===== config.mk =====
export PLATFORM = asap7
export DESIGN_NAME = pipelined_control_unit_flat
export DESIGN_NICKNAME = d
export VERILOG_FILES = /design/src/rtl/pipelined_control_unit_pkg.sv /design/src/rtl/pipelined_control_unit_if.sv /design/src/rtl/pipelined_control_unit_decode.sv /design/src/rtl/pipelined_control_unit.sv /design/src/flat_wrapper.sv
export SDC_FILE = /design/constraint.sdc
export NUM_CORES = 1
export LEC_CHECK = 0
export BUFFER_PORTS_ARGS = -buffer_cell BUFx2_ASAP7_75t_R
export CAP_MARGIN = 20
export CELL_PAD_IN_SITES_DETAIL_PLACEMENT = 1
export CELL_PAD_IN_SITES_GLOBAL_PLACEMENT = 1
export CORE_ASPECT_RATIO = 0.7
export CORE_MARGIN = 1
export CORE_UTILIZATION = 42
export CORNER = TC
export DETAILED_ROUTE_END_ITERATION = 7
export PLACE_DENSITY_LB_ADDON = 0.1
export RECOVER_POWER = 25
export SETUP_SLACK_MARGIN = 15.0
export SLEW_MARGIN = 0
export SYNTH_ARGS = -nofsm -noshare
export SYNTH_HDL_FRONTEND = slang
export SYNTH_SLANG_ARGS = --single-unit
export TNS_END_PERCENT = 30

===== constraint.sdc =====
# times in ps, capacitances in fF
create_clock -name clk -period 463 [get_ports clk]
set_clock_uncertainty 15 [all_clocks]
set_input_delay 46.3 -clock clk [delete_from_list [all_inputs] [get_ports clk]]
set_output_delay 46.3 -clock clk [all_outputs]
set_load 3 [all_outputs]

===== src/rtl/pipelined_control_unit_pkg.sv =====
// Shared encodings for the decode stage: instruction classes, opcodes and
// the ALU / memory / jump operation codes carried in the control bundle.
package pipelined_control_unit_pkg;

  typedef enum logic [1:0] {
    CLS_R   = 2'b00,
    CLS_I   = 2'b01,
    CLS_MEM = 2'b10,
    CLS_JMP = 2'b11
  } op_class_e;

  // Function field (low opcode bits) per class
  localparam logic [3:0] FN_ADD  = 4'h0, FN_SUB  = 4'h1, FN_AND  = 4'h2, FN_OR   = 4'h3;
  localparam logic [3:0] FN_XOR  = 4'h4, FN_SLL  = 4'h5, FN_SRL  = 4'h6, FN_SLT  = 4'h7;
  localparam logic [3:0] FN_ADDI = 4'h0, FN_SUBI = 4'h1, FN_ANDI = 4'h2, FN_ORI  = 4'h3;
  localparam logic [3:0] FN_XORI = 4'h4, FN_MOVI = 4'h5;
  localparam logic [3:0] FN_LW   = 4'h0, FN_SW   = 4'h1, FN_LA   = 4'h2, FN_SA   = 4'h3;
  localparam logic [3:0] FN_JMP  = 4'h0, FN_JE   = 4'h1, FN_JNE  = 4'h2, FN_JLT  = 4'h3;
  localparam logic [3:0] FN_JGT  = 4'h4;

  localparam logic [5:0] OP_CODE_ADD  = {CLS_R, FN_ADD},   OP_CODE_SUB  = {CLS_R, FN_SUB};
  localparam logic [5:0] OP_CODE_AND  = {CLS_R, FN_AND},   OP_CODE_OR   = {CLS_R, FN_OR};
  localparam logic [5:0] OP_CODE_XOR  = {CLS_R, FN_XOR},   OP_CODE_SLL  = {CLS_R, FN_SLL};
  localparam logic [5:0] OP_CODE_SRL  = {CLS_R, FN_SRL},   OP_CODE_SLT  = {CLS_R, FN_SLT};
  localparam logic [5:0] OP_CODE_ADDI = {CLS_I, FN_ADDI},  OP_CODE_SUBI = {CLS_I, FN_SUBI};
  localparam logic [5:0] OP_CODE_ANDI = {CLS_I, FN_ANDI},  OP_CODE_ORI  = {CLS_I, FN_ORI};
  localparam logic [5:0] OP_CODE_XORI = {CLS_I, FN_XORI},  OP_CODE_MOVI = {CLS_I, FN_MOVI};
  localparam logic [5:0] OP_CODE_LW   = {CLS_MEM, FN_LW},  OP_CODE_SW   = {CLS_MEM, FN_SW};
  localparam logic [5:0] OP_CODE_LA   = {CLS_MEM, FN_LA},  OP_CODE_SA   = {CLS_MEM, FN_SA};
  localparam logic [5:0] OP_CODE_JMP  = {CLS_JMP, FN_JMP}, OP_CODE_JE   = {CLS_JMP, FN_JE};
  localparam logic [5:0] OP_CODE_JNE  = {CLS_JMP, FN_JNE}, OP_CODE_JLT  = {CLS_JMP, FN_JLT};
  localparam logic [5:0] OP_CODE_JGT  = {CLS_JMP, FN_JGT};

  localparam logic [5:0] ALU_OP_NOP = 6'd0, ALU_OP_ADD = 6'd1, ALU_OP_SUB  = 6'd2;
  localparam logic [5:0] ALU_OP_AND = 6'd3, ALU_OP_OR  = 6'd4, ALU_OP_XOR  = 6'd5;
  localparam logic [5:0] ALU_OP_SLL = 6'd6, ALU_OP_SRL = 6'd7, ALU_OP_SLT  = 6'd8;
  localparam logic [5:0] ALU_OP_MOVI = 6'd9;

  localparam logic [1:0] MEM_OP_NOP = 2'd0, MEM_OP_READ = 2'd1, MEM_OP_WRITE = 2'd2;

  localparam logic [3:0] JMP_OP_NOP = 4'd0, JMP_OP_JMP = 4'd1, JMP_OP_JE  = 4'd2;
  localparam logic [3:0] JMP_OP_JNE = 4'd3, JMP_OP_JLT = 4'd4, JMP_OP_JGT = 4'd5;

endpackage


===== src/rtl/pipelined_control_unit_if.sv =====
// Instruction-in / control-bundle-out handshake bus of the decode stage.
interface pipelined_control_unit_if #(
  parameter int OP_CODE_BITS  = 6,
  parameter int REG_ADDR_BITS = 5,
  parameter int ALU_OP_BITS   = 6,
  parameter int MEM_OP_BITS   = 2,
  parameter int JUMP_BITS     = 4,
  parameter int CNT_BITS      = 16
) ();
  import pipelined_control_unit_pkg::*;

  logic                     in_valid;
  logic                     in_ready;
  logic [OP_CODE_BITS-1:0]  opcode;
  logic [REG_ADDR_BITS-1:0] rs;
  logic [REG_ADDR_BITS-1:0] rt;
  logic [REG_ADDR_BITS-1:0] rd;
  logic                     flush;
  logic                     out_valid;
  logic                     out_ready;
  logic                     reg_dst;
  logic [REG_ADDR_BITS-1:0] dst_reg;
  logic [MEM_OP_BITS-1:0]   mem_op;
  logic                     mem_to_reg;
  logic [ALU_OP_BITS-1:0]   alu_op;
  logic                     alu_src;
  logic                     reg_write;
  logic                     address_src;
  logic [JUMP_BITS-1:0]     jop;
  logic                     illegal;
  logic [CNT_BITS-1:0]      stall_count;

  modport master (
    output in_valid, opcode, rs, rt, rd, flush, out_ready,
    input  in_ready, out_valid, reg_dst, dst_reg, mem_op, mem_to_reg, alu_op,
    input  alu_src, reg_write, address_src, jop, illegal, stall_count
  );

  modport slave (
    input  in_valid, opcode, rs, rt, rd, flush, out_ready,
    output in_ready, out_valid, reg_dst, dst_reg, mem_op, mem_to_reg, alu_op,
    output alu_src, reg_write, address_src, jop, illegal, stall_count
  );

endinterface


===== src/rtl/pipelined_control_unit_decode.sv =====
// Purely combinational opcode -> control bundle decoder. Undefined opcodes
// raise illegal and force every bundle field back to its NOP value.
module control_decode
  import pipelined_control_unit_pkg::*;
#(
  parameter int OP_CODE_BITS  = 6,
  parameter int REG_ADDR_BITS = 5,
  parameter int ALU_OP_BITS   = 6,
  parameter int MEM_OP_BITS   = 2,
  parameter int JUMP_BITS     = 4
) (
  input  logic [OP_CODE_BITS-1:0]  opcode,
  input  logic [REG_ADDR_BITS-1:0] rt,
  input  logic [REG_ADDR_BITS-1:0] rd,
  output logic                     reg_dst,
  output logic [REG_ADDR_BITS-1:0] dst_reg,
  output logic [MEM_OP_BITS-1:0]   mem_op,
  output logic                     mem_to_reg,
  output logic [ALU_OP_BITS-1:0]   alu_op,
  output logic                     alu_src,
  output logic                     reg_write,
  output logic                     address_src,
  output logic [JUMP_BITS-1:0]     jop,
  output logic                     illegal
);
  localparam int FN_W = OP_CODE_BITS - 2;

  op_class_e       cls_s;
  logic [FN_W-1:0] fn_s;

  assign cls_s = op_class_e'(opcode[OP_CODE_BITS-1 -: 2]);
  assign fn_s  = opcode[FN_W-1:0];

  // Class defaults first, then per-function fields, then illegal override
  always_comb begin
    reg_dst     = 1'b0;
    dst_reg     = '0;
    mem_op      = MEM_OP_BITS'(MEM_OP_NOP);
    mem_to_reg  = 1'b0;
    alu_op      = ALU_OP_BITS'(ALU_OP_NOP);
    alu_src     = 1'b0;
    reg_write   = 1'b0;
    address_src = 1'b0;
    jop         = JUMP_BITS'(JMP_OP_NOP);
    illegal     = 1'b0;
    case (cls_s)
      CLS_R: begin
        reg_dst   = 1'b1;
        reg_write = 1'b1;
        case (fn_s)
          FN_W'(FN_ADD): alu_op = ALU_OP_BITS'(ALU_OP_ADD);
          FN_W'(FN_SUB): alu_op = ALU_OP_BITS'(ALU_OP_SUB);
          FN_W'(FN_AND): alu_op = ALU_OP_BITS'(ALU_OP_AND);
          FN_W'(FN_OR):  alu_op = ALU_OP_BITS'(ALU_OP_OR);
          FN_W'(FN_XOR): alu_op = ALU_OP_BITS'(ALU_OP_XOR);
          FN_W'(FN_SLL): alu_op = ALU_OP_BITS'(ALU_OP_SLL);
          FN_W'(FN_SRL): alu_op = ALU_OP_BITS'(ALU_OP_SRL);
          FN_W'(FN_SLT): alu_op = ALU_OP_BITS'(ALU_OP_SLT);
          default:       illegal = 1'b1;
        endcase
      end
      CLS_I: begin
        alu_src   = 1'b1;
        reg_write = 1'b1;
        case (fn_s)
          FN_W'(FN_ADDI): alu_op = ALU_OP_BITS'(ALU_OP_ADD);
          FN_W'(FN_SUBI): alu_op = ALU_OP_BITS'(ALU_OP_SUB);
          FN_W'(FN_ANDI): alu_op = ALU_OP_BITS'(ALU_OP_AND);
          FN_W'(FN_ORI):  alu_op = ALU_OP_BITS'(ALU_OP_OR);
          FN_W'(FN_XORI): alu_op = ALU_OP_BITS'(ALU_OP_XOR);
          FN_W'(FN_MOVI): alu_op = ALU_OP_BITS'(ALU_OP_MOVI);
          default:        illegal = 1'b1;
        endcase
      end
      CLS_MEM: begin
        mem_to_reg = 1'b1;
        case (fn_s)
          FN_W'(FN_LW): begin
            mem_op    = MEM_OP_BITS'(MEM_OP_READ);
            reg_write = 1'b1;
          end
          FN_W'(FN_LA): begin
            mem_op      = MEM_OP_BITS'(MEM_OP_READ);
            reg_write   = 1'b1;
            address_src = 1'b1;
          end
          FN_W'(FN_SW): mem_op = MEM_OP_BITS'(MEM_OP_WRITE);
          FN_W'(FN_SA): begin
            mem_op      = MEM_OP_BITS'(MEM_OP_WRITE);
            address_src = 1'b1;
          end
          default: illegal = 1'b1;
        endcase
      end
      CLS_JMP: begin
        case (fn_s)
          FN_W'(FN_JMP): jop = JUMP_BITS'(JMP_OP_JMP);
          FN_W'(FN_JE):  jop = JUMP_BITS'(JMP_OP_JE);
          FN_W'(FN_JNE): jop = JUMP_BITS'(JMP_OP_JNE);
          FN_W'(FN_JLT): jop = JUMP_BITS'(JMP_OP_JLT);
          FN_W'(FN_JGT): jop = JUMP_BITS'(JMP_OP_JGT);
          default:       illegal = 1'b1;
        endcase
      end
      default: illegal = 1'b1;
    endcase

    if (illegal) begin
      reg_dst     = 1'b0;
      dst_reg     = '0;
      mem_op      = MEM_OP_BITS'(MEM_OP_NOP);
      mem_to_reg  = 1'b0;
      alu_op      = ALU_OP_BITS'(ALU_OP_NOP);
      alu_src     = 1'b0;
      reg_write   = 1'b0;
      address_src = 1'b0;
      jop         = JUMP_BITS'(JMP_OP_NOP);
    end else if (reg_dst) begin
      dst_reg = rd;
    end else begin
      dst_reg = rt;
    end
  end

endmodule


===== src/rtl/pipelined_control_unit.sv =====
// Decode pipeline stage: registers the decoded control bundle behind a
// valid/ready handshake, bubbles once per load-use pair and honours flush.
module pipelined_control_unit
  import pipelined_control_unit_pkg::*;
#(
  parameter int OP_CODE_BITS  = 6,
  parameter int REG_ADDR_BITS = 5,
  parameter int ALU_OP_BITS   = 6,
  parameter int MEM_OP_BITS   = 2,
  parameter int JUMP_BITS     = 4,
  parameter int CNT_BITS      = 16
) (
  input logic                    clk,
  input logic                    rst_n,
  pipelined_control_unit_if.slave bus
);
  localparam int FN_W = OP_CODE_BITS - 2;

  logic                     dec_reg_dst_s, dec_mem_to_reg_s, dec_alu_src_s;
  logic                     dec_reg_write_s, dec_address_src_s, dec_illegal_s;
  logic [REG_ADDR_BITS-1:0] dec_dst_reg_s;
  logic [MEM_OP_BITS-1:0]   dec_mem_op_s;
  logic [ALU_OP_BITS-1:0]   dec_alu_op_s;
  logic [JUMP_BITS-1:0]     dec_jop_s;

  logic                     out_valid_r, reg_dst_r, mem_to_reg_r, alu_src_r;
  logic                     reg_write_r, address_src_r, illegal_r;
  logic [REG_ADDR_BITS-1:0] dst_reg_r;
  logic [MEM_OP_BITS-1:0]   mem_op_r;
  logic [ALU_OP_BITS-1:0]   alu_op_r;
  logic [JUMP_BITS-1:0]     jop_r;
  logic [CNT_BITS-1:0]      stall_count_r;

  op_class_e       in_cls_s;
  logic [FN_W-1:0] in_fn_s;
  logic            held_load_s, reads_rs_s, reads_rt_s, hazard_s;
  logic            in_ready_s, accept_s, consume_s;

  control_decode #(
    .OP_CODE_BITS (OP_CODE_BITS),
    .REG_ADDR_BITS(REG_ADDR_BITS),
    .ALU_OP_BITS  (ALU_OP_BITS),
    .MEM_OP_BITS  (MEM_OP_BITS),
    .JUMP_BITS    (JUMP_BITS)
  ) u_decode (
    .opcode     (bus.opcode),
    .rt         (bus.rt),
    .rd         (bus.rd),
    .reg_dst    (dec_reg_dst_s),
    .dst_reg    (dec_dst_reg_s),
    .mem_op     (dec_mem_op_s),
    .mem_to_reg (dec_mem_to_reg_s),
    .alu_op     (dec_alu_op_s),
    .alu_src    (dec_alu_src_s),
    .reg_write  (dec_reg_write_s),
    .address_src(dec_address_src_s),
    .jop        (dec_jop_s),
    .illegal    (dec_illegal_s)
  );

  assign in_cls_s = op_class_e'(bus.opcode[OP_CODE_BITS-1 -: 2]);
  assign in_fn_s  = bus.opcode[FN_W-1:0];

  // Load-use hazard detection and handshake qualifiers
  always_comb begin
    held_load_s = out_valid_r && (mem_op_r == MEM_OP_BITS'(MEM_OP_READ))
                  && reg_write_r && (dst_reg_r != '0);
    reads_rs_s  = (in_cls_s != CLS_JMP);
    reads_rt_s  = (in_cls_s == CLS_R)
                  || ((in_cls_s == CLS_MEM)
                      && ((in_fn_s == FN_W'(FN_SW)) || (in_fn_s == FN_W'(FN_SA))));
    hazard_s    = bus.in_valid && held_load_s
                  && ((reads_rs_s && (bus.rs == dst_reg_r))
                      || (reads_rt_s && (bus.rt == dst_reg_r)));
    in_ready_s  = !bus.flush && !hazard_s && (!out_valid_r || bus.out_ready);
    accept_s    = bus.in_valid && in_ready_s;
    consume_s   = out_valid_r && bus.out_ready;
  end

  // Output bundle register and saturating bubble counter
  always_ff @(posedge clk or negedge rst_n) begin
    if (!rst_n) begin
      out_valid_r   <= 1'b0;
      reg_dst_r     <= 1'b0;
      dst_reg_r     <= '0;
      mem_op_r      <= MEM_OP_BITS'(MEM_OP_NOP);
      mem_to_reg_r  <= 1'b0;
      alu_op_r      <= ALU_OP_BITS'(ALU_OP_NOP);
      alu_src_r     <= 1'b0;
      reg_write_r   <= 1'b0;
      address_src_r <= 1'b0;
      jop_r         <= JUMP_BITS'(JMP_OP_NOP);
      illegal_r     <= 1'b0;
      stall_count_r <= '0;
    end else if (bus.flush) begin
      out_valid_r <= 1'b0;
    end else if (accept_s) begin
      out_valid_r   <= 1'b1;
      reg_dst_r     <= dec_reg_dst_s;
      dst_reg_r     <= dec_dst_reg_s;
      mem_op_r      <= dec_mem_op_s;
      mem_to_reg_r  <= dec_mem_to_reg_s;
      alu_op_r      <= dec_alu_op_s;
      alu_src_r     <= dec_alu_src_s;
      reg_write_r   <= dec_reg_write_s;
      address_src_r <= dec_address_src_s;
      jop_r         <= dec_jop_s;
      illegal_r     <= dec_illegal_s;
    end else if (consume_s) begin
      out_valid_r <= 1'b0;
      if (hazard_s && (stall_count_r != {CNT_BITS{1'b1}})) begin
        stall_count_r <= stall_count_r + CNT_BITS'(1);
      end
    end
  end

  assign bus.in_ready    = in_ready_s;
  assign bus.out_valid   = out_valid_r;
  assign bus.reg_dst     = reg_dst_r;
  assign bus.dst_reg     = dst_reg_r;
  assign bus.mem_op      = mem_op_r;
  assign bus.mem_to_reg  = mem_to_reg_r;
  assign bus.alu_op      = alu_op_r;
  assign bus.alu_src     = alu_src_r;
  assign bus.reg_write   = reg_write_r;
  assign bus.address_src = address_src_r;
  assign bus.jop         = jop_r;
  assign bus.illegal     = illegal_r;
  assign bus.stall_count = stall_count_r;

endmodule

===== src/flat_wrapper.sv =====
// flat-port wrapper written by rule: the top's interface ports become plain ports
module pipelined_control_unit_flat import pipelined_control_unit_pkg::*;
#(
  parameter int OP_CODE_BITS  = 6,
  parameter int REG_ADDR_BITS = 5,
  parameter int ALU_OP_BITS   = 6,
  parameter int MEM_OP_BITS   = 2,
  parameter int JUMP_BITS     = 4,
  parameter int CNT_BITS      = 16
)
  (clk, rst_n, bus_in_valid, bus_opcode, bus_rs, bus_rt, bus_rd, bus_flush, bus_out_ready, bus_in_ready, bus_out_valid, bus_reg_dst, bus_dst_reg, bus_mem_op, bus_mem_to_reg, bus_alu_op, bus_alu_src, bus_reg_write, bus_address_src, bus_jop, bus_illegal, bus_stall_count);
  pipelined_control_unit_if #(.OP_CODE_BITS(OP_CODE_BITS), .REG_ADDR_BITS(REG_ADDR_BITS), .ALU_OP_BITS(ALU_OP_BITS), .MEM_OP_BITS(MEM_OP_BITS), .JUMP_BITS(JUMP_BITS), .CNT_BITS(CNT_BITS)) bus_i ();
  input logic clk;
  input logic rst_n;
  input wire logic [$bits(bus_i.in_valid)-1:0] bus_in_valid;
  input wire logic [$bits(bus_i.opcode)-1:0] bus_opcode;
  input wire logic [$bits(bus_i.rs)-1:0] bus_rs;
  input wire logic [$bits(bus_i.rt)-1:0] bus_rt;
  input wire logic [$bits(bus_i.rd)-1:0] bus_rd;
  input wire logic [$bits(bus_i.flush)-1:0] bus_flush;
  input wire logic [$bits(bus_i.out_ready)-1:0] bus_out_ready;
  output wire logic [$bits(bus_i.in_ready)-1:0] bus_in_ready;
  output wire logic [$bits(bus_i.out_valid)-1:0] bus_out_valid;
  output wire logic [$bits(bus_i.reg_dst)-1:0] bus_reg_dst;
  output wire logic [$bits(bus_i.dst_reg)-1:0] bus_dst_reg;
  output wire logic [$bits(bus_i.mem_op)-1:0] bus_mem_op;
  output wire logic [$bits(bus_i.mem_to_reg)-1:0] bus_mem_to_reg;
  output wire logic [$bits(bus_i.alu_op)-1:0] bus_alu_op;
  output wire logic [$bits(bus_i.alu_src)-1:0] bus_alu_src;
  output wire logic [$bits(bus_i.reg_write)-1:0] bus_reg_write;
  output wire logic [$bits(bus_i.address_src)-1:0] bus_address_src;
  output wire logic [$bits(bus_i.jop)-1:0] bus_jop;
  output wire logic [$bits(bus_i.illegal)-1:0] bus_illegal;
  output wire logic [$bits(bus_i.stall_count)-1:0] bus_stall_count;
  assign bus_i.in_valid = bus_in_valid;
  assign bus_i.opcode = bus_opcode;
  assign bus_i.rs = bus_rs;
  assign bus_i.rt = bus_rt;
  assign bus_i.rd = bus_rd;
  assign bus_i.flush = bus_flush;
  assign bus_i.out_ready = bus_out_ready;
  assign bus_in_ready = bus_i.in_ready;
  assign bus_out_valid = bus_i.out_valid;
  assign bus_reg_dst = bus_i.reg_dst;
  assign bus_dst_reg = bus_i.dst_reg;
  assign bus_mem_op = bus_i.mem_op;
  assign bus_mem_to_reg = bus_i.mem_to_reg;
  assign bus_alu_op = bus_i.alu_op;
  assign bus_alu_src = bus_i.alu_src;
  assign bus_reg_write = bus_i.reg_write;
  assign bus_address_src = bus_i.address_src;
  assign bus_jop = bus_i.jop;
  assign bus_illegal = bus_i.illegal;
  assign bus_stall_count = bus_i.stall_count;
  pipelined_control_unit #(.OP_CODE_BITS(OP_CODE_BITS), .REG_ADDR_BITS(REG_ADDR_BITS), .ALU_OP_BITS(ALU_OP_BITS), .MEM_OP_BITS(MEM_OP_BITS), .JUMP_BITS(JUMP_BITS), .CNT_BITS(CNT_BITS)) u_core (.clk(clk), .rst_n(rst_n), .bus(bus_i));
endmodule

===== asap7_excerpts/config.mk =====
# From asap7/config.mk (excerpt)
# A value set with ?= is a default, which the design's own settings replace.
export DONT_USE_CELLS          = *x1p*_ASAP7* *xp*_ASAP7*
export DONT_USE_CELLS          += SDF* ICG*
export PLACE_DENSITY ?= 0.60
export MIN_ROUTING_LAYER       ?= M2
export MIN_CLK_ROUTING_LAYER   ?= M4
export MAX_ROUTING_LAYER       ?= M7

===== asap7_excerpts/tech.lef =====
# From asap7/lef/asap7_tech_1x_201209.lef (excerpt)
LAYER M2
  TYPE ROUTING ;
  DIRECTION HORIZONTAL ;
  WIDTH 0.018 ;
  PITCH 0.045 0.036 ;
END M2
LAYER M3
  TYPE ROUTING ;
  DIRECTION VERTICAL ;
  PITCH 0.036 ;
  WIDTH 0.018 ;
END M3
LAYER M4
  TYPE ROUTING ;
  DIRECTION HORIZONTAL ;
  PITCH 0.048 ;
  WIDTH 0.024 ;
END M4
LAYER M5
  TYPE ROUTING ;
  DIRECTION VERTICAL ;
  PITCH 0.048 ;
  WIDTH 0.024 ;
END M5
LAYER M6
  TYPE ROUTING ;
  DIRECTION HORIZONTAL ;
  PITCH 0.064 ;
  WIDTH 0.032 ;
END M6
LAYER M7
  TYPE ROUTING ;
  DIRECTION VERTICAL ;
  PITCH 0.064 ;
  WIDTH 0.032 ;
  TYPE ROUTING ;
  DIRECTION VERTICAL ;
END M7
# From asap7/lef/asap7sc7p5t_28_R_1x_220121a.lef (excerpt)
SITE asap7sc7p5t
  CLASS CORE ;
  SIZE 0.054 BY 0.270 ;
END asap7sc7p5t

===== asap7_excerpts/setRC.tcl =====
# From asap7/setRC.tcl (excerpt)
# kohm/um and fF/um, for estimates until the routed wires are extracted.
set_layer_rc -layer M2 -resistance 4.62311E-02 -capacitance 1.84542E-01
set_layer_rc -layer M3 -resistance 3.63251E-02 -capacitance 1.53955E-01
set_layer_rc -layer M4 -resistance 2.03083E-02 -capacitance 1.89434E-01
set_layer_rc -layer M5 -resistance 1.93005E-02 -capacitance 1.71593E-01
set_layer_rc -layer M6 -resistance 1.18619E-02 -capacitance 1.76146E-01
set_layer_rc -layer M7 -resistance 1.25311E-02 -capacitance 1.47030E-01
set_wire_rc -signal -resistance 3.23151E-02 -capacitance 1.73323E-01
set_wire_rc -clock -resistance 5.13971E-02 -capacitance 1.44549E-01

===== asap7_excerpts/cells.lib =====
/* Excerpt of the cell library that the flow read, with its values unchanged. It holds, for a
   selection of cell families, the type with the most total area after synthesis. It also covers
   part of the worst setup path after layout. Delay tables are given for some arcs of that path.
   Units and nominal conditions, the same in each file, are given once. Everything else is left out.
   */
/* asap7/lib/NLDM/asap7sc7p5t_AO_RVT_TT_nldm_211120.lib.gz */
library (asap7sc7p5t_AO_RVT_TT_nldm_211120) {
  delay_model : table_lookup;
  capacitive_load_unit (1,ff);
  leakage_power_unit : "1pW";
  time_unit : "1ps";
  voltage_unit : "1V";
  nom_temperature : 25;
  nom_voltage : 0.7;
  operating_conditions (PVT_0P7V_25C) {
    process : 1;
    temperature : 25;
    voltage : 0.7;
  }
  cell (AO21x1_ASAP7_75t_R) {
    area : 0.08748;
    leakage_power () {
      value : 121.333;
    }
    pin (Y) {
      direction : output;
      function : "(A1 * A2) + (B)";
      max_capacitance : 46.08;
    }
    pin (A1) {
      direction : input;
      capacitance : 0.556025;
      rise_capacitance : 0.556025;
      fall_capacitance : 0.547479;
    }
    pin (A2) {
      direction : input;
      capacitance : 0.57002;
      rise_capacitance : 0.57002;
      fall_capacitance : 0.56961;
    }
    pin (B) {
      direction : input;
      capacitance : 0.570737;
      rise_capacitance : 0.56451;
      fall_capacitance : 0.570737;
    }
  }
}
/* asap7/lib/NLDM/asap7sc7p5t_INVBUF_RVT_TT_nldm_220122.lib.gz */
library (asap7sc7p5t_INVBUF_RVT_TT_nldm_211120) {
  lu_table_template (delay_template_7x7_x1) {
    variable_1 : input_net_transition;
    variable_2 : total_output_net_capacitance;
  }
  cell (BUFx2_ASAP7_75t_R) {
    area : 0.0729;
    pin (Y) {
      direction : output;
      function : "A";
      max_capacitance : 92.16;
      timing () {
        related_pin : "A";
        timing_sense : positive_unate;
        timing_type : combinational;
        cell_fall (delay_template_7x7_x1) {
          index_1 ("5, 10, 20, 40, 80, 160, 320");
          index_2 ("1.44, 2.88, 5.76, 11.52, 23.04, 46.08, 92.16");
          values ( \
            "18.469, 21.5177, 26.7805, 36.4587, 55.2937, 92.8053, 167.651", \
            "20.1543, 23.2247, 28.4881, 38.1668, 57.0363, 94.5265, 169.396", \
            "23.8343, 26.8191, 32.0155, 41.7962, 60.6564, 98.2173, 173.081", \
            "30.2713, 33.4216, 38.7057, 48.4234, 67.1997, 104.667, 179.54", \
            "39.1506, 42.5447, 48.1008, 57.9234, 76.8625, 114.324, 189.127", \
            "51.4428, 55.2048, 61.1634, 71.2342, 90.1515, 127.804, 202.553", \
            "67.8243, 72.1925, 78.8022, 89.4095, 108.375, 145.638, 220.33" \
          );
        }
      }
    }
    pin (A) {
      direction : input;
      capacitance : 0.534279;
      rise_capacitance : 0.534279;
      fall_capacitance : 0.53423;
    }
  }
  cell (INVx1_ASAP7_75t_R) {
    area : 0.04374;
    leakage_power () {
      value : 51.1588;
    }
    pin (Y) {
      direction : output;
      function : "!A";
      max_capacitance : 46.08;
    }
    pin (A) {
      direction : input;
      capacitance : 0.619928;
      rise_capacitance : 0.619928;
      fall_capacitance : 0.619647;
    }
  }
}
/* asap7/lib/NLDM/asap7sc7p5t_SEQ_RVT_TT_nldm_220123.lib */
library (asap7sc7p5t_SEQ_RVT_TT_nldm_220123) {
  cell (DFFASRHQNx1_ASAP7_75t_R) {
    area : 0.37908;
    leakage_power () {
      value : 288.555;
    }
    pin (QN) {
      direction : output;
      function : "IQN";
      max_capacitance : 46.08;
    }
    pin (CLK) {
      direction : input;
      capacitance : 0.462899;
      rise_capacitance : 0.462899;
      fall_capacitance : 0.461096;
    }
    pin (D) {
      direction : input;
      capacitance : 0.561679;
      rise_capacitance : 0.561679;
      fall_capacitance : 0.558755;
    }
    pin (RESETN) {
      direction : input;
      capacitance : 0.73979;
      rise_capacitance : 0.73979;
      fall_capacitance : 0.737324;
    }
    pin (SETN) {
      direction : input;
      capacitance : 1.07945;
      rise_capacitance : 1.07724;
      fall_capacitance : 1.07945;
    }
    ff (IQN,IQNN) {
      clear : "!SETN";
      clocked_on : "CLK";
      next_state : "!D";
      preset : "!RESETN";
    }
  }
}
/* asap7/lib/NLDM/asap7sc7p5t_SIMPLE_RVT_TT_nldm_211120.lib.gz */
library (asap7sc7p5t_SIMPLE_RVT_TT_nldm_211120) {
  lu_table_template (delay_template_7x7_x1) {
    variable_1 : input_net_transition;
    variable_2 : total_output_net_capacitance;
  }
  cell (OR4x1_ASAP7_75t_R) {
    area : 0.10206;
    pin (Y) {
      direction : output;
      function : "(A) + (B) + (C) + (D)";
      max_capacitance : 46.08;
      timing () {
        related_pin : "D";
        timing_sense : positive_unate;
        timing_type : combinational;
        cell_fall (delay_template_7x7_x1) {
          index_1 ("5, 10, 20, 40, 80, 160, 320");
          index_2 ("0.72, 1.44, 2.88, 5.76, 11.52, 23.04, 46.08");
          values ( \
            "36.674, 40.7448, 47.3437, 58.3922, 78.1093, 115.792, 190.54", \
            "37.6846, 41.7428, 48.3407, 59.393, 79.099, 116.809, 191.546", \
            "39.549, 43.6281, 50.2253, 61.2706, 80.98, 118.685, 193.412", \
            "42.9612, 47.0284, 53.5922, 64.6341, 84.3385, 122.039, 196.768", \
            "47.8582, 52.0525, 58.8766, 70.0989, 89.9795, 127.712, 202.461", \
            "54.7942, 59.236, 66.3184, 77.8726, 98.0583, 136.125, 210.858", \
            "65.7483, 70.5089, 78.165, 90.1969, 110.737, 148.931, 224.166" \
          );
        }
      }
    }
    pin (A) {
      direction : input;
      capacitance : 0.596175;
      rise_capacitance : 0.596175;
      fall_capacitance : 0.592498;
    }
    pin (B) {
      direction : input;
      capacitance : 0.551855;
      rise_capacitance : 0.541074;
      fall_capacitance : 0.551855;
    }
    pin (C) {
      direction : input;
      capacitance : 0.547777;
      rise_capacitance : 0.537029;
      fall_capacitance : 0.547777;
    }
    pin (D) {
      direction : input;
      capacitance : 0.567232;
      rise_capacitance : 0.554792;
      fall_capacitance : 0.567232;
    }
  }
  cell (XNOR2x1_ASAP7_75t_R) {
    area : 0.17496;
    leakage_power () {
      value : 232.348;
    }
    pin (Y) {
      direction : output;
      function : "(A * B) + (!A * !B)";
      max_capacitance : 46.08;
    }
    pin (A) {
      direction : input;
      capacitance : 1.51956;
      rise_capacitance : 1.48636;
      fall_capacitance : 1.51956;
    }
    pin (B) {
      direction : input;
      capacitance : 1.51635;
      rise_capacitance : 1.50544;
      fall_capacitance : 1.51635;
    }
  }
}

# == Word-level counts from Yosys, hierarchy flattened ==
# Cells that the tools add are included.
# totals
reg_bits,40
wordCells,96
# op_classes
add_sub_neg,1
n_eq_ne,15
n_mux,32
n_bitwise,2
reduce_logical,34
# op_table
op,n
$pmux 4 s8,1
$pmux 4 s6,1
$mux 1,18
$add 16x1->16 const B,1
$eq 4x3->1 const B,4
$ne 16x16->1 const B,1
$pmux 3 s5,1
$logic_and 1x1->1,13
$eq 5x5->1,2
$mux 5,2
$eq 4x2->1 const B,2
$pmux 4 s2,1
$reduce_or 2->1,4
$reduce_or 8->1,1
$mux 6,1
$reduce_or 6->1,1
$reduce_bool 5->1,1
$reduce_or 5->1,1
$eq 2x1->1 const B,2
$eq 2x2->1 const B,2
$eq 4x1->1 const B,1
$logic_not 4->1,1
$logic_or 1x1->1,4
$mux 2,2
other kinds (13),16

# == Logic depth before layout (Yosys ltp) ==
# logic_depth
word_depth,13
mapped_depth,8

# == Hierarchy ==
# A second synthesis with hierarchy kept.
# hier_totals
hier_cells,270
area_unflattened_um2,36.290
# modules_own_cells
mod,instances,cells_per_inst,area_per_inst_um2
pipelined_control_unit,1,211,30.808
control_decode,1,59,5.482

# == Worst setup path after synthesis ==
# No wires, ideal clock.
# synth_timing
kind,register to output
startpoint,register u_core.dst_reg_r[3] (netlist: u_core.bus.dst_reg[3])
endpoint,output port bus_in_ready
arrival_ps,278.6
slack_ps,123.1
path_stages_with_launch,7
path_cell_list,DFFASRHQNx1 > XNOR2x1 > OR4x1 > OR4x1 > AO21x1 > BUFx2 > AND2x2
# synth_between
elab_chain_cells,7
elab_cells_between_ends,12
cone_classes,eq/ne: 2; reduce/logical: 10
# synth_rtl
item,line,text
from (decl),pipelined_control_unit.sv:28,logic [REG_ADDR_BITS-1:0] dst_reg_r;
from (signal assigned),pipelined_control_unit.sv:100,dst_reg_r <= dec_dst_reg_s;
"$eq 5x5->1, or another cell as far along",pipelined_control_unit.sv:73,&& ((reads_rs_s && (bus.rs == dst_reg_r))
"$logic_and 1x1->1, on equally long branches","pipelined_control_unit.sv:73, pipelined_control_unit.sv:67, pipelined_control_unit.sv:74",
$logic_or 1x1->1 or $logic_and 1x1->1 (tied branches),"pipelined_control_unit.sv:74, pipelined_control_unit.sv:72",
$logic_and 1x1->1 (*),pipelined_control_unit.sv:73,
$logic_not 1->1 (*),pipelined_control_unit.sv:75,in_ready_s = !bus.flush && !hazard_s && (!out_valid_r || bus.out_ready);
$logic_and 1x1->1 (*) (2 in series),pipelined_control_unit.sv:75,
to (decl),flat_wrapper.sv:22,output wire logic [$bits(bus_i.in_ready)-1:0] bus_in_ready;
# Every way passes the cells marked *; elsewhere a longest branch is shown, timed or not.

# == Final worst setup path ==
# layout_timing
startpoint,register u_core.dst_reg_r[0] (netlist: u_core.bus.dst_reg[0])
endpoint,output port bus_in_ready
# The elaborated chain is that of the path after synthesis.

# == Use of the excerpt's cells after synthesis ==
# synth_cell_usage
cell_type,n,total_area_um2
DFFASRHQNx1,37,14.026
XNOR2x1,14,2.449
AO21x1,23,2.012
INVx1,43,1.881
OR4x1,9,0.919
BUFx2,11,0.802
types not in the excerpt (29),111,11.985
total,248,34.073

# == Worst setup path after layout, arc by arc ==
# With extracted wires. A load is pins plus wire; the timer also models wire resistance, so a delay can differ from the table's value at that load.
# layout_launch
kind,register to output
launch_clock_arrival_ps,55.7
# layout_arcs
cell_type,pins,edges,input_wire_delay_ps,in_slew_ps,fanout,output_load_fF,arc_delay_ps,t_out_ps
DFFASRHQNx1,CLK -> QN,rise -> fall,0.0,23.2,4,4.50,80.5,136.2
XNOR2x1,A -> Y,fall -> fall,0.6,51.3,1,0.73,30.1,166.8
OR4x1,B -> Y,fall -> fall,0.1,15.4,1,0.70,36.4,203.3
OR4x1,D -> Y,fall -> fall,0.1,13.6,3,1.80,44.0,247.4
AO21x1,A1 -> Y,fall -> fall,0.2,22.4,14,10.56,58.1,305.6
AND2x2,A -> Y,fall -> fall,0.9,79.6,1,1.06,41.0,347.5
BUFx2,A -> Y,fall -> fall,0.1,11.3,1,3.13,24.0,371.7
# layout_capture
arrival_ps,372.0
required_time_ps,401.7
slack_ps,29.7

==> impl_results.rst <==
.. list-table::
   :header-rows: 1

   * - Metric
     - Value
   * - Status
     - finished with violations
   * - Violated checks
     - negative hold slack
   * - Vias post-DR
     - ~2500
   * - Type of the worst setup path
     - register to output port
   * - RSZ-0062 raised after global routing
     - false
   * - Layout cell share with drive strength beyond 1
     - a little under a third
   * - Area after detailed placement
     - 40.5 sq um
   * - Hold crit path type
     - input port to async pin
   * - Worst hold margin
     - -2.62 ps
   * - Total GRT Usage
     - roughly 8%
   * - Iter 0 DRT Violations
     - between 40 and 50
   * - Root Buffer
     - BUFx4
   * - Slew margin rel.
     - roughly 47%
   * - Arrival @ worst endpoint
     - between 300 and 400 ps
   * - Core Footprint
     - 77.9 sq um
   * - Crit start category
     - register
   * - Share of total power in sequential cells
     - about two fifths
   * - Synthesized area
     - ~34 sq um
   * - Maximum number of pins on one net before global-route repair
     - 38
   * - Leading post-synthesis cells by cell area
     - DFFASRHQNx1 41%, XNOR2x1 7.2%, AO21x1 5.9%, INVx1 5.5%, XNOR2x2 4.2%
   * - Final max-slew violation count
     - 0
   * - Capturing element type of the critical path
     - output port
   * - Number of levels in the clock H-tree
     - 2
   * - Synth-to-Final Area Change
     - 21.4%
   * - Final Hold Fails
     - 3
   * - Total clock buffers created by CTS
     - 5
   * - Top achievable clock speed
     - approximately 2300 MHz
   * - Antenna diodes
     - 0
   * - CTS Buffer Depth
     - 2
   * - Comb power frac
     - 27.6%
   * - Count of nets after finishing
     - between 300 and 400
   * - Sum Neg Setup Slack
     - 0 ps
   * - Synthesized area per cell
     - 0.137 sq um
   * - Final weighted congestion of routability-driven global placement
     - ~0.56
   * - Max VDD drop
     - between 2 and 2.5 mV
   * - Max-cap violations
     - 0
   * - Wire length of the first global-routing pass
     - between 1000 and 1500 um
   * - Required time worst endpoint
     - between 400 and 500 ps
   * - Total wirelength of the detailed-routed design
     - between 700 and 800 um
   * - Power share of the clock group
     - around 33%
   * - Power Density
     - ~4500 nW/um^2
   * - Endpoint of the worst register-to-register path
     - u_core.bus.dst_reg[1]
   * - Number of flip-flops under the largest register name
     - 16
   * - Final design instance area without fill
     - roughly 41 sq um
   * - Net load switching power
     - a little under 70 uW
   * - Clock tree from TritonCTS
     - done
   * - Multi-input combinational cell area
     - approximately 17 sq um
   * - Post-synthesis cell type with the largest combined area
     - DFFASRHQNx1
   * - Clock latency reported for the late side of the worst-skew pair
     - ~56 ps
   * - # resized after CTS
     - 0
   * - Top flip-flop cell by instance count after synthesis
     - DFFASRHQNx1
   * - Overflow after GRT
     - 0
   * - Transition time at the pin with the least slew margin
     - 170 ps
   * - Overall die area
     - ~120 sq um
   * - Residual antenna-violating net count after detailed routing
     - 0
   * - Maximum fanout along the worst path
     - 14
   * - Drt via density
     - roughly 6.4
   * - Vias in the first global route
     - ~2500
   * - Fraction of synthesized cell area taken by the top area cell type
     - between 40 and 50%
   * - Number of distinct standard cells referenced by the synthesized netlist
     - 35
   * - Count of synthesis-stage warnings from yosys
     - 1
   * - Crit path capture
     - bus_in_ready
   * - Leakage power
     - roughly 30 nW
   * - Wire length per cell after detailed routing
     - approximately 1.9 um
   * - Cell count of the worst reg-to-reg path
     - 6
   * - Source of the worst register-to-register timing path
     - u_core.bus.dst_reg[0]
   * - Setup violation total in the final timing report
     - 0
   * - Part of the cycle the worst path needs
     - a little over 90%
   * - Number of clock sinks
     - 37
   * - Number of hold-repair buffers added at the cts stage
     - 0
   * - Register area share after synthesis
     - about two fifths
   * - IO buf count
     - 63
   * - Post-synthesis sequential element count
     - 37
   * - Post-synthesis cell count
     - 248
   * - First-pass DRT Iterations
     - 3
   * - Number of placement rows
     - 27
   * - Worst-path clk slew
     - between 20 and 25 ps
   * - Shortest clock period the worst path allows after layout
     - 433 ps
   * - Switching share of total power
     - 36.4%
   * - Cell-internal power
     - between 100 and 150 uW
   * - Proportion of synthesized flip-flops having asynchronous set or reset
     - 100%
   * - Worst setup startpoint
     - u_core.bus.dst_reg[0]
   * - Sequential Area
     - 14.0 sq um
   * - Number of buffers inserted to repair setup after CTS
     - 0
   * - DRC violations left
     - 0
   * - Starting density of the core
     - 43.7%
   * - Number of fillers in the final layout
     - around 580
   * - HPWL after DPL
     - a little under 600 um
   * - I/O pin cnt
     - 67
   * - Die X
     - around 13 um
   * - Setup slack, reg-to-reg
     - ~83 ps
   * - Height of the chip
     - between 9 and 10 um
[area by class of cell]
type                    instances  share of cell area [%]
clock buffers                   6                    1.66
clock inverters                 2                   0.388
inverters                      44                    4.69
multi-input cells             149                    40.0
flip-flops and latches         37                    33.9
well taps                      54                    3.81
tie cells                      40                    4.23
repair buffers                 64                    11.3
[worst min path at each step]
stage                         startpoint                    endpoint  depth (start not counted)
global placement    u_core.bus.reg_write        u_core.bus.reg_write                          1
detailed placement  u_core.bus.reg_write        u_core.bus.reg_write                          1
floorplan                          rst_n      u_core.bus.address_src                          0
CTS                                rst_n  u_core.bus.stall_count[10]                          1
finish                             rst_n  u_core.bus.stall_count[10]                          1
global route                       rst_n  u_core.bus.stall_count[10]                          1
[kinds of logic (layout without fill, tap and decap cells)]
logic type | Yosys count | after routing | share of synthesized area, %
AND/OR/NAND/NOR | 78 | 78 | 22.5
buffers and inverters | 60 | 116 | 10.0
AO/OA/AOI/OAI | 45 | 45 | 13.3
flip-flops | 37 | 37 | 41.2
XOR/XNOR | 25 | 25 | 12.4
other | 2 | 40 | 0.257
adder cells (fa/ha/maj) | 1 | 1 | 0.385
[power groups by stage]
stage               clock network (mW)  logic [mW]  registers, mW
CTS                             0.0633      0.0523         0.0738
global placement                     0      0.0519         0.0755
global route                    0.0659      0.0549         0.0742
detailed placement                   0      0.0522         0.0758
floorplan                            0      0.0380         0.0749
finish                          0.0625      0.0519         0.0737
[layout by cell type, fill, tap and decap left out, types with 2 or more instances in the layout]
master and instances:
AND2x2 4, AND3x1 11, AND4x1 12, AND5x1 2
AO21x1 23, AO21x2 2, AOI21x1 7, BUFx2 63
BUFx4 5, DFFASRHQNx1 37, INVx1 43, NAND2x1 6
NOR2x1 9, OA21x2 9, OR2x2 2, OR3x1 11
OR4x1 9, OR4x2 4, OR5x1 5, TIEHIx1 37
TIELOx1 3, XNOR2x1 14, XNOR2x2 9
[metal layers]
layer	routed length [um]	global-route usage, %
M4	82	3.13
M2	321	19.8
M7	0	0
M5	29	2.35
M3	316	13.5
M6	0	0
[per-stage QoR]
stage	power [mW]	setup WS, ps	utilization, %	std cells	hold WS, ps
after floorplan	0.113	123	-	286	10.1
after global placement	0.127	91.1	52.0	388	43.3
after detailed placement	0.128	83.8	52.0	388	43.4
after CTS	0.189	29.6	53.1	396	3.34
after global routing	0.195	17.1	53.1	396	4.09
final	0.188	29.7	53.1	396	-2.62
[cells in the mapped netlist, types with 2 or more instances]
master	n
INVx1	43
DFFASRHQNx1	37
AO21x1	23
XNOR2x1	14
AND4x1	12
AND3x1	11
BUFx2	11
OR3x1	11
NOR2x1	9
OA21x2	9
OR4x1	9
XNOR2x2	9
AOI21x1	7
NAND2x1	6
OR5x1	5
AND2x2	4
BUFx6f	4
OR4x2	4
AND5x1	2
AO21x2	2
OR2x2	2
[worst max-delay path: stages, from the launching register on]
cell	delay, ps
DFFASRHQNx1	80
XNOR2x1	30
OR4x1	36
OR4x1	44
AO21x1	58
AND2x2	41
BUFx2	24
Note: power is estimated with default switching activity, not from simulation.
